[config.mk]
export PLATFORM = ihp-sg13g2
export DESIGN_NAME = accel_mailbox
export DESIGN_NICKNAME = d
export VERILOG_FILES = /design/src/rtl/accel_mailbox_pkg.sv /design/src/rtl/mailbox_timeout_ctr.sv /design/src/rtl/accel_mailbox.sv
export SDC_FILE = /design/constraint.sdc
export NUM_CORES = 1
export LEC_CHECK = 0
export BUFFER_PORTS_ARGS = -buffer_cell sg13g2_buf_2
export CORE_ASPECT_RATIO = 0.5
export CORE_MARGIN = 25
export CORE_UTILIZATION = 50
export DETAILED_ROUTE_END_ITERATION = 12
export PLACE_DENSITY = 0.86
export SLEW_MARGIN = 20
export SYNTH_ARGS = -nofsm -noshare
export SYNTH_HDL_FRONTEND = slang
export SYNTH_SLANG_ARGS = --single-unit
[constraint.sdc]
create_clock -name clk -period 13.9 [get_ports clk]
set_input_delay 1.39 -clock clk [delete_from_list [all_inputs] [get_ports clk]]
set_output_delay 1.39 -clock clk [all_outputs]
set_load 0.05 [all_outputs]
[src/rtl/accel_mailbox_pkg.sv]
// accel_mailbox_pkg: shared definitions for the processor <-> accelerator mailbox.
// Holds the FSM state encoding (also exposed in the status word), the
// status and command bit positions, and the register-file geometry.
package accel_mailbox_pkg;

  localparam int NUM_REGS   = 8;
  localparam int NUM_PARAMS = 6;
  localparam int REG_W      = 32;
  localparam int OP_W       = 4;

  // Command word (regs_from_proc[0]) field positions
  localparam int CMD_START  = 0;
  localparam int CMD_IRQ_EN = 1;
  localparam int CMD_OP_LSB = 4;

  // Status word (regs_to_proc[0]) field positions
  localparam int STAT_BUSY      = 0;
  localparam int STAT_DONE      = 1;
  localparam int STAT_ERR       = 2;
  localparam int STAT_TIMEOUT   = 3;
  localparam int STAT_STATE_LSB = 4;

  // Encoding is software-visible in status bits [7:4]
  typedef enum logic [3:0] {
    ST_IDLE = 4'd0,
    ST_REQ  = 4'd1,
    ST_BUSY = 4'd2,
    ST_DONE = 4'd3
  } mbox_state_e;

endpackage

[src/rtl/mailbox_timeout_ctr.sv]
// mailbox_timeout_ctr: saturating busy-cycle counter with timeout compare.
// Ports:
//   clk, rst  - clock, asynchronous active-high reset
//   clr       - synchronous clear to zero (wins over en)
//   en        - count one cycle (holds at all-ones)
//   cnt       - current count
//   at_limit  - count equals TIMEOUT_CYCLES-1
module mailbox_timeout_ctr
  import accel_mailbox_pkg::*;
#(
  parameter int TIMEOUT_CYCLES = 1048576,
  parameter int CNT_W          = 32
) (
  input  logic             clk,
  input  logic             rst,
  input  logic             clr,
  input  logic             en,
  output logic [CNT_W-1:0] cnt,
  output logic             at_limit
);

  localparam logic [CNT_W-1:0] LIMIT = CNT_W'(TIMEOUT_CYCLES - 1);

  logic [CNT_W-1:0] cnt_d, cnt_q;

  always_comb begin
    cnt_d = cnt_q;
    if (clr) begin
      cnt_d = '0;
    end else if (en && (cnt_q != '1)) begin
      cnt_d = cnt_q + CNT_W'(1);
    end
  end

  always_ff @(posedge clk or posedge rst) begin
    if (rst) begin
      cnt_q <= '0;
    end else begin
      cnt_q <= cnt_d;
    end
  end

  assign cnt      = cnt_q;
  assign at_limit = (cnt_q == LIMIT);

endmodule

[src/rtl/accel_mailbox.sv]
// accel_mailbox: register mailbox that lets a processor launch one
// accelerator job at a time and read back status, results and cycle count.
// Ports:
//   clk, rst         - clock, asynchronous active-high reset
//   regs_from_proc   - processor command word [0] and parameters [1..6]
//   regs_to_proc     - status word [0], results [1..6], busy-cycle count [7]
//   ext_irq          - one-cycle completion pulse (when irq_en was latched)
//   acc_req/acc_ack  - request handshake to the accelerator
//   acc_op/acc_param - latched opcode and parameters for the in-flight job
//   acc_done/acc_err - completion strobe and error flag
//   acc_result       - results, valid with acc_done
module accel_mailbox
  import accel_mailbox_pkg::*;
#(
  parameter int TIMEOUT_CYCLES = 1048576,
  parameter int CNT_W          = 32
) (
  input  logic             clk,
  input  logic             rst,
  input  logic [REG_W-1:0] regs_from_proc [0:NUM_REGS-1],
  output logic [REG_W-1:0] regs_to_proc   [0:NUM_REGS-1],
  output logic             ext_irq,
  output logic             acc_req,
  input  logic             acc_ack,
  output logic [OP_W-1:0]  acc_op,
  output logic [REG_W-1:0] acc_param      [0:NUM_PARAMS-1],
  input  logic             acc_done,
  input  logic             acc_err,
  input  logic [REG_W-1:0] acc_result     [0:NUM_PARAMS-1]
);

  mbox_state_e      state_d, state_q;
  logic             done_d, done_q, err_d, err_q, tmo_d, tmo_q;
  logic             irq_en_d, irq_en_q, ext_irq_d, ext_irq_q, acc_req_d, acc_req_q;
  logic             start_prev_q, armed_q;
  logic [OP_W-1:0]  op_d, op_q;
  logic [REG_W-1:0] params_d  [0:NUM_PARAMS-1];
  logic [REG_W-1:0] params_q  [0:NUM_PARAMS-1];
  logic [REG_W-1:0] results_d [0:NUM_PARAMS-1];
  logic [REG_W-1:0] results_q [0:NUM_PARAMS-1];
  logic             cnt_clr, cnt_en, at_limit;
  logic [CNT_W-1:0] cnt;
  logic             start_bit, start_rise;
  logic             unused_bits;

  assign start_bit = regs_from_proc[0][CMD_START];
  // armed_q stays low for the first cycle after reset so a start bit that is
  // already high at release is seen as "previous" rather than as a fresh edge.
  assign start_rise = armed_q && start_bit && !start_prev_q;
  assign unused_bits = ^{regs_from_proc[0][REG_W-1:CMD_OP_LSB+OP_W],
                         regs_from_proc[0][CMD_OP_LSB-1:CMD_IRQ_EN+1],
                         regs_from_proc[NUM_REGS-1]};

  mailbox_timeout_ctr #(
    .TIMEOUT_CYCLES(TIMEOUT_CYCLES),
    .CNT_W         (CNT_W)
  ) u_ctr (
    .clk     (clk),
    .rst     (rst),
    .clr     (cnt_clr),
    .en      (cnt_en),
    .cnt     (cnt),
    .at_limit(at_limit)
  );

  always_comb begin
    state_d   = state_q;
    done_d    = done_q;
    err_d     = err_q;
    tmo_d     = tmo_q;
    irq_en_d  = irq_en_q;
    op_d      = op_q;
    params_d  = params_q;
    results_d = results_q;
    ext_irq_d = 1'b0;
    cnt_clr   = 1'b0;
    cnt_en    = 1'b0;
    unique case (state_q)
      ST_IDLE: begin
        if (start_rise) begin
          op_d     = regs_from_proc[0][CMD_OP_LSB +: OP_W];
          irq_en_d = regs_from_proc[0][CMD_IRQ_EN];
          for (int i = 0; i < NUM_PARAMS; i++) params_d[i] = regs_from_proc[i+1];
          done_d   = 1'b0;
          err_d    = 1'b0;
          tmo_d    = 1'b0;
          cnt_clr  = 1'b1;
          state_d  = ST_REQ;
        end
      end
      ST_REQ: begin
        if (acc_ack) begin
          // Accept and complete in one cycle when done arrives with the ack
          if (acc_done) begin
            results_d = acc_result;
            err_d     = acc_err;
            done_d    = 1'b1;
            ext_irq_d = irq_en_q;
            state_d   = ST_DONE;
          end else begin
            state_d = ST_BUSY;
          end
        end
      end
      ST_BUSY: begin
        cnt_en = 1'b1;
        if (acc_done) begin
          results_d = acc_result;
          err_d     = acc_err;
          done_d    = 1'b1;
          ext_irq_d = irq_en_q;
          state_d   = ST_DONE;
        end else if (at_limit) begin
          tmo_d     = 1'b1;
          err_d     = 1'b1;
          done_d    = 1'b1;
          ext_irq_d = irq_en_q;
          state_d   = ST_DONE;
        end
      end
      ST_DONE: begin
        if (!start_bit) state_d = ST_IDLE;
      end
      default: state_d = ST_IDLE;
    endcase
    acc_req_d = (state_d == ST_REQ);
  end

  always_ff @(posedge clk or posedge rst) begin
    if (rst) begin
      state_q      <= ST_IDLE;
      done_q       <= 1'b0;
      err_q        <= 1'b0;
      tmo_q        <= 1'b0;
      irq_en_q     <= 1'b0;
      ext_irq_q    <= 1'b0;
      acc_req_q    <= 1'b0;
      start_prev_q <= 1'b0;
      armed_q      <= 1'b0;
      op_q         <= '0;
      params_q     <= '{default: '0};
      results_q    <= '{default: '0};
    end else begin
      state_q      <= state_d;
      done_q       <= done_d;
      err_q        <= err_d;
      tmo_q        <= tmo_d;
      irq_en_q     <= irq_en_d;
      ext_irq_q    <= ext_irq_d;
      acc_req_q    <= acc_req_d;
      start_prev_q <= start_bit;
      armed_q      <= 1'b1;
      op_q         <= op_d;
      params_q     <= params_d;
      results_q    <= results_d;
    end
  end

  always_comb begin
    regs_to_proc[0]                 = '0;
    regs_to_proc[0][STAT_BUSY]      = (state_q == ST_REQ) || (state_q == ST_BUSY);
    regs_to_proc[0][STAT_DONE]      = done_q;
    regs_to_proc[0][STAT_ERR]       = err_q;
    regs_to_proc[0][STAT_TIMEOUT]   = tmo_q;
    regs_to_proc[0][STAT_STATE_LSB +: 4] = state_q;
    for (int i = 0; i < NUM_PARAMS; i++) regs_to_proc[i+1] = results_q[i];
    regs_to_proc[NUM_REGS-1]        = REG_W'(cnt);
  end

  assign ext_irq   = ext_irq_q;
  assign acc_req   = acc_req_q;
  assign acc_op    = op_q;
  assign acc_param = params_q;

endmodule

### After elaboration in Yosys (flattened, before gate mapping)

Cells that the tools add are included.

| word-level totals | value |
|---|---|
| flip-flop bits (word level) | 432 |
| bits of input ports | 453 |
| output and inout port bits | 454 |
| logic and storage cells | 82 |

| operators by class | value |
|---|---|
| $add $sub $neg | 1 |
| equality and inequality tests | 12 |
| multiplexer cells | 32 |
| reduce and logical (&&, ||, !) cells | 14 |

Operators with widths:

| cell | count |
|---|---|
| $mux W192 | 2 |
| $pmux W192 S2 | 1 |
| $mux W32 | 2 |
| $add A32 B1 Y32 const B | 1 |
| $eq A32 B20 Y1 const B | 1 |
| $ne A32 B32 Y1 const B | 1 |
| $mux W4 | 5 |
| $mux W1 | 17 |
| $pmux W4 S4 | 1 |
| $ne A2 B2 Y1 const B | 5 |
| $eq A4 B1 Y1 const B | 2 |
| $eq A4 B2 Y1 const B | 2 |
| $pmux W1 S3 | 2 |
| $reduce_bool A2 Y1 | 3 |
| $reduce_and A5 Y1 | 1 |
| $logic_not A4 Y1 | 1 |
| $pmux W1 S2 | 2 |
| $reduce_and A2 Y1 | 2 |
| $reduce_and A4 Y1 | 1 |
| $logic_and A1 B1 Y1 | 3 |
| $ne A3 B3 Y1 const B | 1 |
| $reduce_bool A3 Y1 | 1 |
| $logic_not A1 Y1 | 1 |
| $logic_or A1 B1 Y1 | 1 |

### Depth between registers and ports, before layout

| logic depth | value |
|---|---|
| word-level depth | 5 |
| mapped depth | 9 |
| depth with buffers taken out | 5 |

### By module

A second synthesis with hierarchy kept.

| second synthesis, totals | value |
|---|---|
| cells, all modules | 1,123 |
| area total of the unflattened synthesis | 32,123.9 um2 |

Modules (own cells, without submodules):

| module | instances | cells an instance | area an instance (um2) | sequential area each (um2) |
|---|---|---|---|---|
| accel_mailbox | 1 | 899 | 28,658.4 | 19,497.5 |
| mailbox_timeout_ctr | 1 | 224 | 3,465.5 | 1,567.6 |

### Worst setup path after synthesis

Ideal clock, no wire load.

| timing | value |
|---|---|
| kind | register -> output |
| start point | register state_q[0] |
| end point | output port regs_to_proc[224] (netlist name) |
| data arrival time | 0.995 ns |
| data required time | 12.510 ns |
| setup slack | 11.515 ns |
| stages on the path, launching flop included | 6 |
| buffers on the path | 3 |
| cells stage by stage | dfrbpq_1 -> nand2b_1 -> buf_2 -> buf_1 -> nand2_1 -> buf_1 |

RTL lines:

| element | line | source |
|---|---|---|
| start, declared | accel_mailbox.sv:32 | `mbox_state_e state_d, state_q;` |
| start signal, assigned | accel_mailbox.sv:144 | `state_q <= state_d;` |
| end, declared | accel_mailbox.sv:21 | `output logic [REG_W-1:0] regs_to_proc [0:NUM_REGS-1],` |

### Worst setup path in the final report

| timing | value |
|---|---|
| start point | input port acc_ack |
| end point | register results_q, in the netlist regs_to_proc[173] |

| between the ends | value |
|---|---|
| word-level cells in the longest chain between the ends | 2 |

Ends and longest elaborated chain:

| element | line | source |
|---|---|---|
| start, declared | accel_mailbox.sv:24 | `input logic acc_ack,` |
| $ne A2 B2 Y1 (no source line) | -- |  |
| $reduce_and A2 Y1 (no source line) | -- |  |
| end signal, assigned | accel_mailbox.sv:155 | `results_q <= results_d;` |
| end, declared | accel_mailbox.sv:40 | `logic [REG_W-1:0] results_q [0:NUM_PARAMS-1];` |

Every way passes these cells.
A chain may end at the register's enable or synchronous reset.

==> results.sh <==
export IMPL_status="completed"
export IMPL_switching_share=0.354
export IMPL_ys_warnings_count=1
export IMPL_die_area_mm2=0.0911
export IMPL_syn_inst=1137
export IMPL_holdWs_ps=298
export IMPL_grt_pass1_vias=13500
export IMPL_cts_tree="done"
export IMPL_intPower_mw=3.87
export IMPL_tightest_slew_ps=364
export IMPL_path_cells="buf_2, nand3_1, a21oi_1, buf_1, buf_1, buf_1, buf_1, buf_1, mux2_1"
export IMPL_power_switching_mw=2.13
export IMPL_total_leakage_power_nw=1590
export IMPL_cts_buffers=63
export IMPL_crit_path_max_incr_delay_ps=330
export IMPL_antennaDiodeCount=0
export IMPL_synth_cell_type_count=33
export IMPL_cpMostUsedCell="buf_1"
export IMPL_port_buffers=822
export IMPL_drive_gt1_frac=0.427
export IMPL_relSlewSlack=0.855
export IMPL_ctsResizeCount=0
export IMPL_crit_path_end_kind="register"
export IMPL_start_kind="primary input"
export IMPL_syn_area_per_cell_um2=27.3
export IMPL_layout_cells_non_filler=2093
export IMPL_hp_class="reg -> reg"
export IMPL_antenna_found_initial=0
export IMPL_placed_cell_area_mm2=0.0390
export IMPL_htree_num_levels=3
export IMPL_synth_top_area_cell="dfrbpq_1"
export IMPL_postCtsHoldBufs=0
export IMPL_dieHeight_um=226
export IMPL_clockRootBuffer="buf_16"
export IMPL_final_cell_mix="buf_2 (822), dfrbpq_1 (430), mux2_1 (404), buf_1 (142), buf_16 (65)"
export IMPL_synth_top_flop_cell="dfrbpq_1"
export IMPL_post_route_util=0.685
export IMPL_post_route_period_util=0.234
export IMPL_hold_violations=0
export IMPL_max_freq_ghz=0.308
export IMPL_core_area_mm2=0.0612
export IMPL_post_route_min_period_ps=3250
export IMPL_drc=0
export IMPL_overflow=0
export IMPL_drv_fanout=0
export IMPL_dpl_hpwl_um=90200
export IMPL_totalWireLength_um=106000
export IMPL_nFillCells=2556
export IMPL_power_density_mw_per_mm2=143
export IMPL_cts_sinks=430
export IMPL_synth_top_area_frac=0.678
export IMPL_clockPowerShare=0.174
export IMPL_regArea_mm2=0.0211
export IMPL_p_comb_frac=0.371
export IMPL_drv_slew=0
export IMPL_postRouteAntennaNets=0
export IMPL_clkTransAtPathRegs_ps=20
export IMPL_synth_area_top_cells="dfrbpq_1 (68%), mux2_1 (24%), buf_1 (2.1%), nand3_1 (0.73%), nor2_1 (0.63%)"
export IMPL_synth_seq_cells=430
export IMPL_post_place_ws_ps=10380
export IMPL_grt_max_degree=9
export IMPL_placed_cells=2027
export IMPL_rsz0062_at_grt="no"
export IMPL_place_congestion=0.591
export IMPL_crit_type="in -> reg"
export IMPL_initial_utilization=0.508
export IMPL_grtUsageTotal=0.143
export IMPL_cp_arrival_ps=3410
export IMPL_cp_num_buf_inv=6
export IMPL_cp_top_family="buffers and inverters"
export IMPL_ir_drop_uv=2420
export IMPL_detail_route_iter0_violations=786
export IMPL_grt_pass1_wl_um=138000
export IMPL_num_rows=46
export IMPL_p_total_mw=6.00
export IMPL_seqPwrFrac=0.455
export IMPL_clock_latency_ps=290
export IMPL_drtPass1Iterations=4
export IMPL_io_pins=907
export IMPL_setup_slack_ps=10650
export IMPL_n_tap_cell=0
export IMPL_fin_nets=2545
export IMPL_crit_fanout=8
export IMPL_setup_violations=0
export IMPL_drv_cap=0
export IMPL_seq_area_frac_synth=0.678
export IMPL_area_delta_synth_final_pct=34.9
export IMPL_post_cts_setup_buffers=0
export IMPL_die_w_um=403
export IMPL_wl_per_cell_um=50.5
export IMPL_synthesis_area_mm2=0.0311
export IMPL_avgViaCountPerCell=6.36
export IMPL_clockBufferDepth=3
export IMPL_worstPathRequired_ps=14070
export IMPL_setup_tns_ps=0
export IMPL_final_area_mm2=0.0419
export IMPL_multiInputGateArea_mm2=0.00912
export IMPL_worst_path_max_delay_cell="buf_1"
export IMPL_final_common_cell="buf_2"
export IMPL_vias=13300
export IMPL_clock_skew_ps=7.79
==> cells by family after synthesis <==
group	share of synthesized area
simple gates	0.0418
buf+inv	0.0283
mux	0.237
flops	0.678
compound gates	0.0138
other cells	0.000467
xor+xnor	0.00140
==> Yosys cell counts, types with 4 or more instances <==
cell      number
dfrbpq_1     430
mux2_1       404
buf_1         88
nor2_1        27
nand3_1       25
inv_1         19
nand2_1       17
o21ai_1       15
nand4_1       14
a21oi_1       13
and2_1        11
a21o_1        10
nor4_1         8
buf_2          6
nor3_1         6
or3_1          5
and3_1         4
buf_4          4
nand2b_1       4
nand3b_1       4
==> cell type report <==
| cell class | count | area share |
|---|---|---|
| clock inverters | 1 | 0.000173 |
| tie cells | 27 | 0.00467 |
| flip-flops and latches | 430 | 0.502 |
| multi-input cells | 587 | 0.218 |
| inverters | 19 | 0.00247 |
| repair buffers | 964 | 0.202 |
| clock buffers | 65 | 0.0703 |
==> worst min-delay path: stages, from the launching register on <==
cell      delay [ps]
dfrbpq_1         170
inv_1             40
o21ai_1           50
==> registers in the layout, indices dropped and copies added, names as in the netlist, 2 cells and up <==
register / count
acc_op: 4
state_q: 2
acc_param: 192
u_ctr.cnt: 32
regs_to_proc: 192
==> layer usage <==
metal	up-vias	wire (um)	GRT usage
Metal1	6226	-	-
Metal2	6667	61600	0.384
Metal3	402	40200	0.202
Metal4	12	3620	0.00559
Metal5	-	299	0.00108
==> power groups by stage <==
stage / clock network, mW / registers, mW / logic (mW)
finish: 1.04 / 2.73 / 2.23
global route: 1.08 / 2.78 / 2.29
CTS: 1.04 / 2.73 / 2.22
detailed placement: 0 / 2.73 / 2.21
global placement: 0 / 2.71 / 2.19
floorplan: 0 / 3.66 / 0.504
==> worst paths after layout <==
path                       startpoint                end  slack [ps]  cells after the start
min                            done_q             done_q         300                      2
min reg2reg                    done_q             done_q         300                      2
max                           acc_ack  regs_to_proc[173]       10650                      9
max in group asynchronous         rst      acc_param[56]       10710                      9
max reg2reg                state_q[0]  regs_to_proc[173]       11470                      8
min in group asynchronous         rst     acc_param[132]        1370                      2
(Power assumes the default switching activity.)
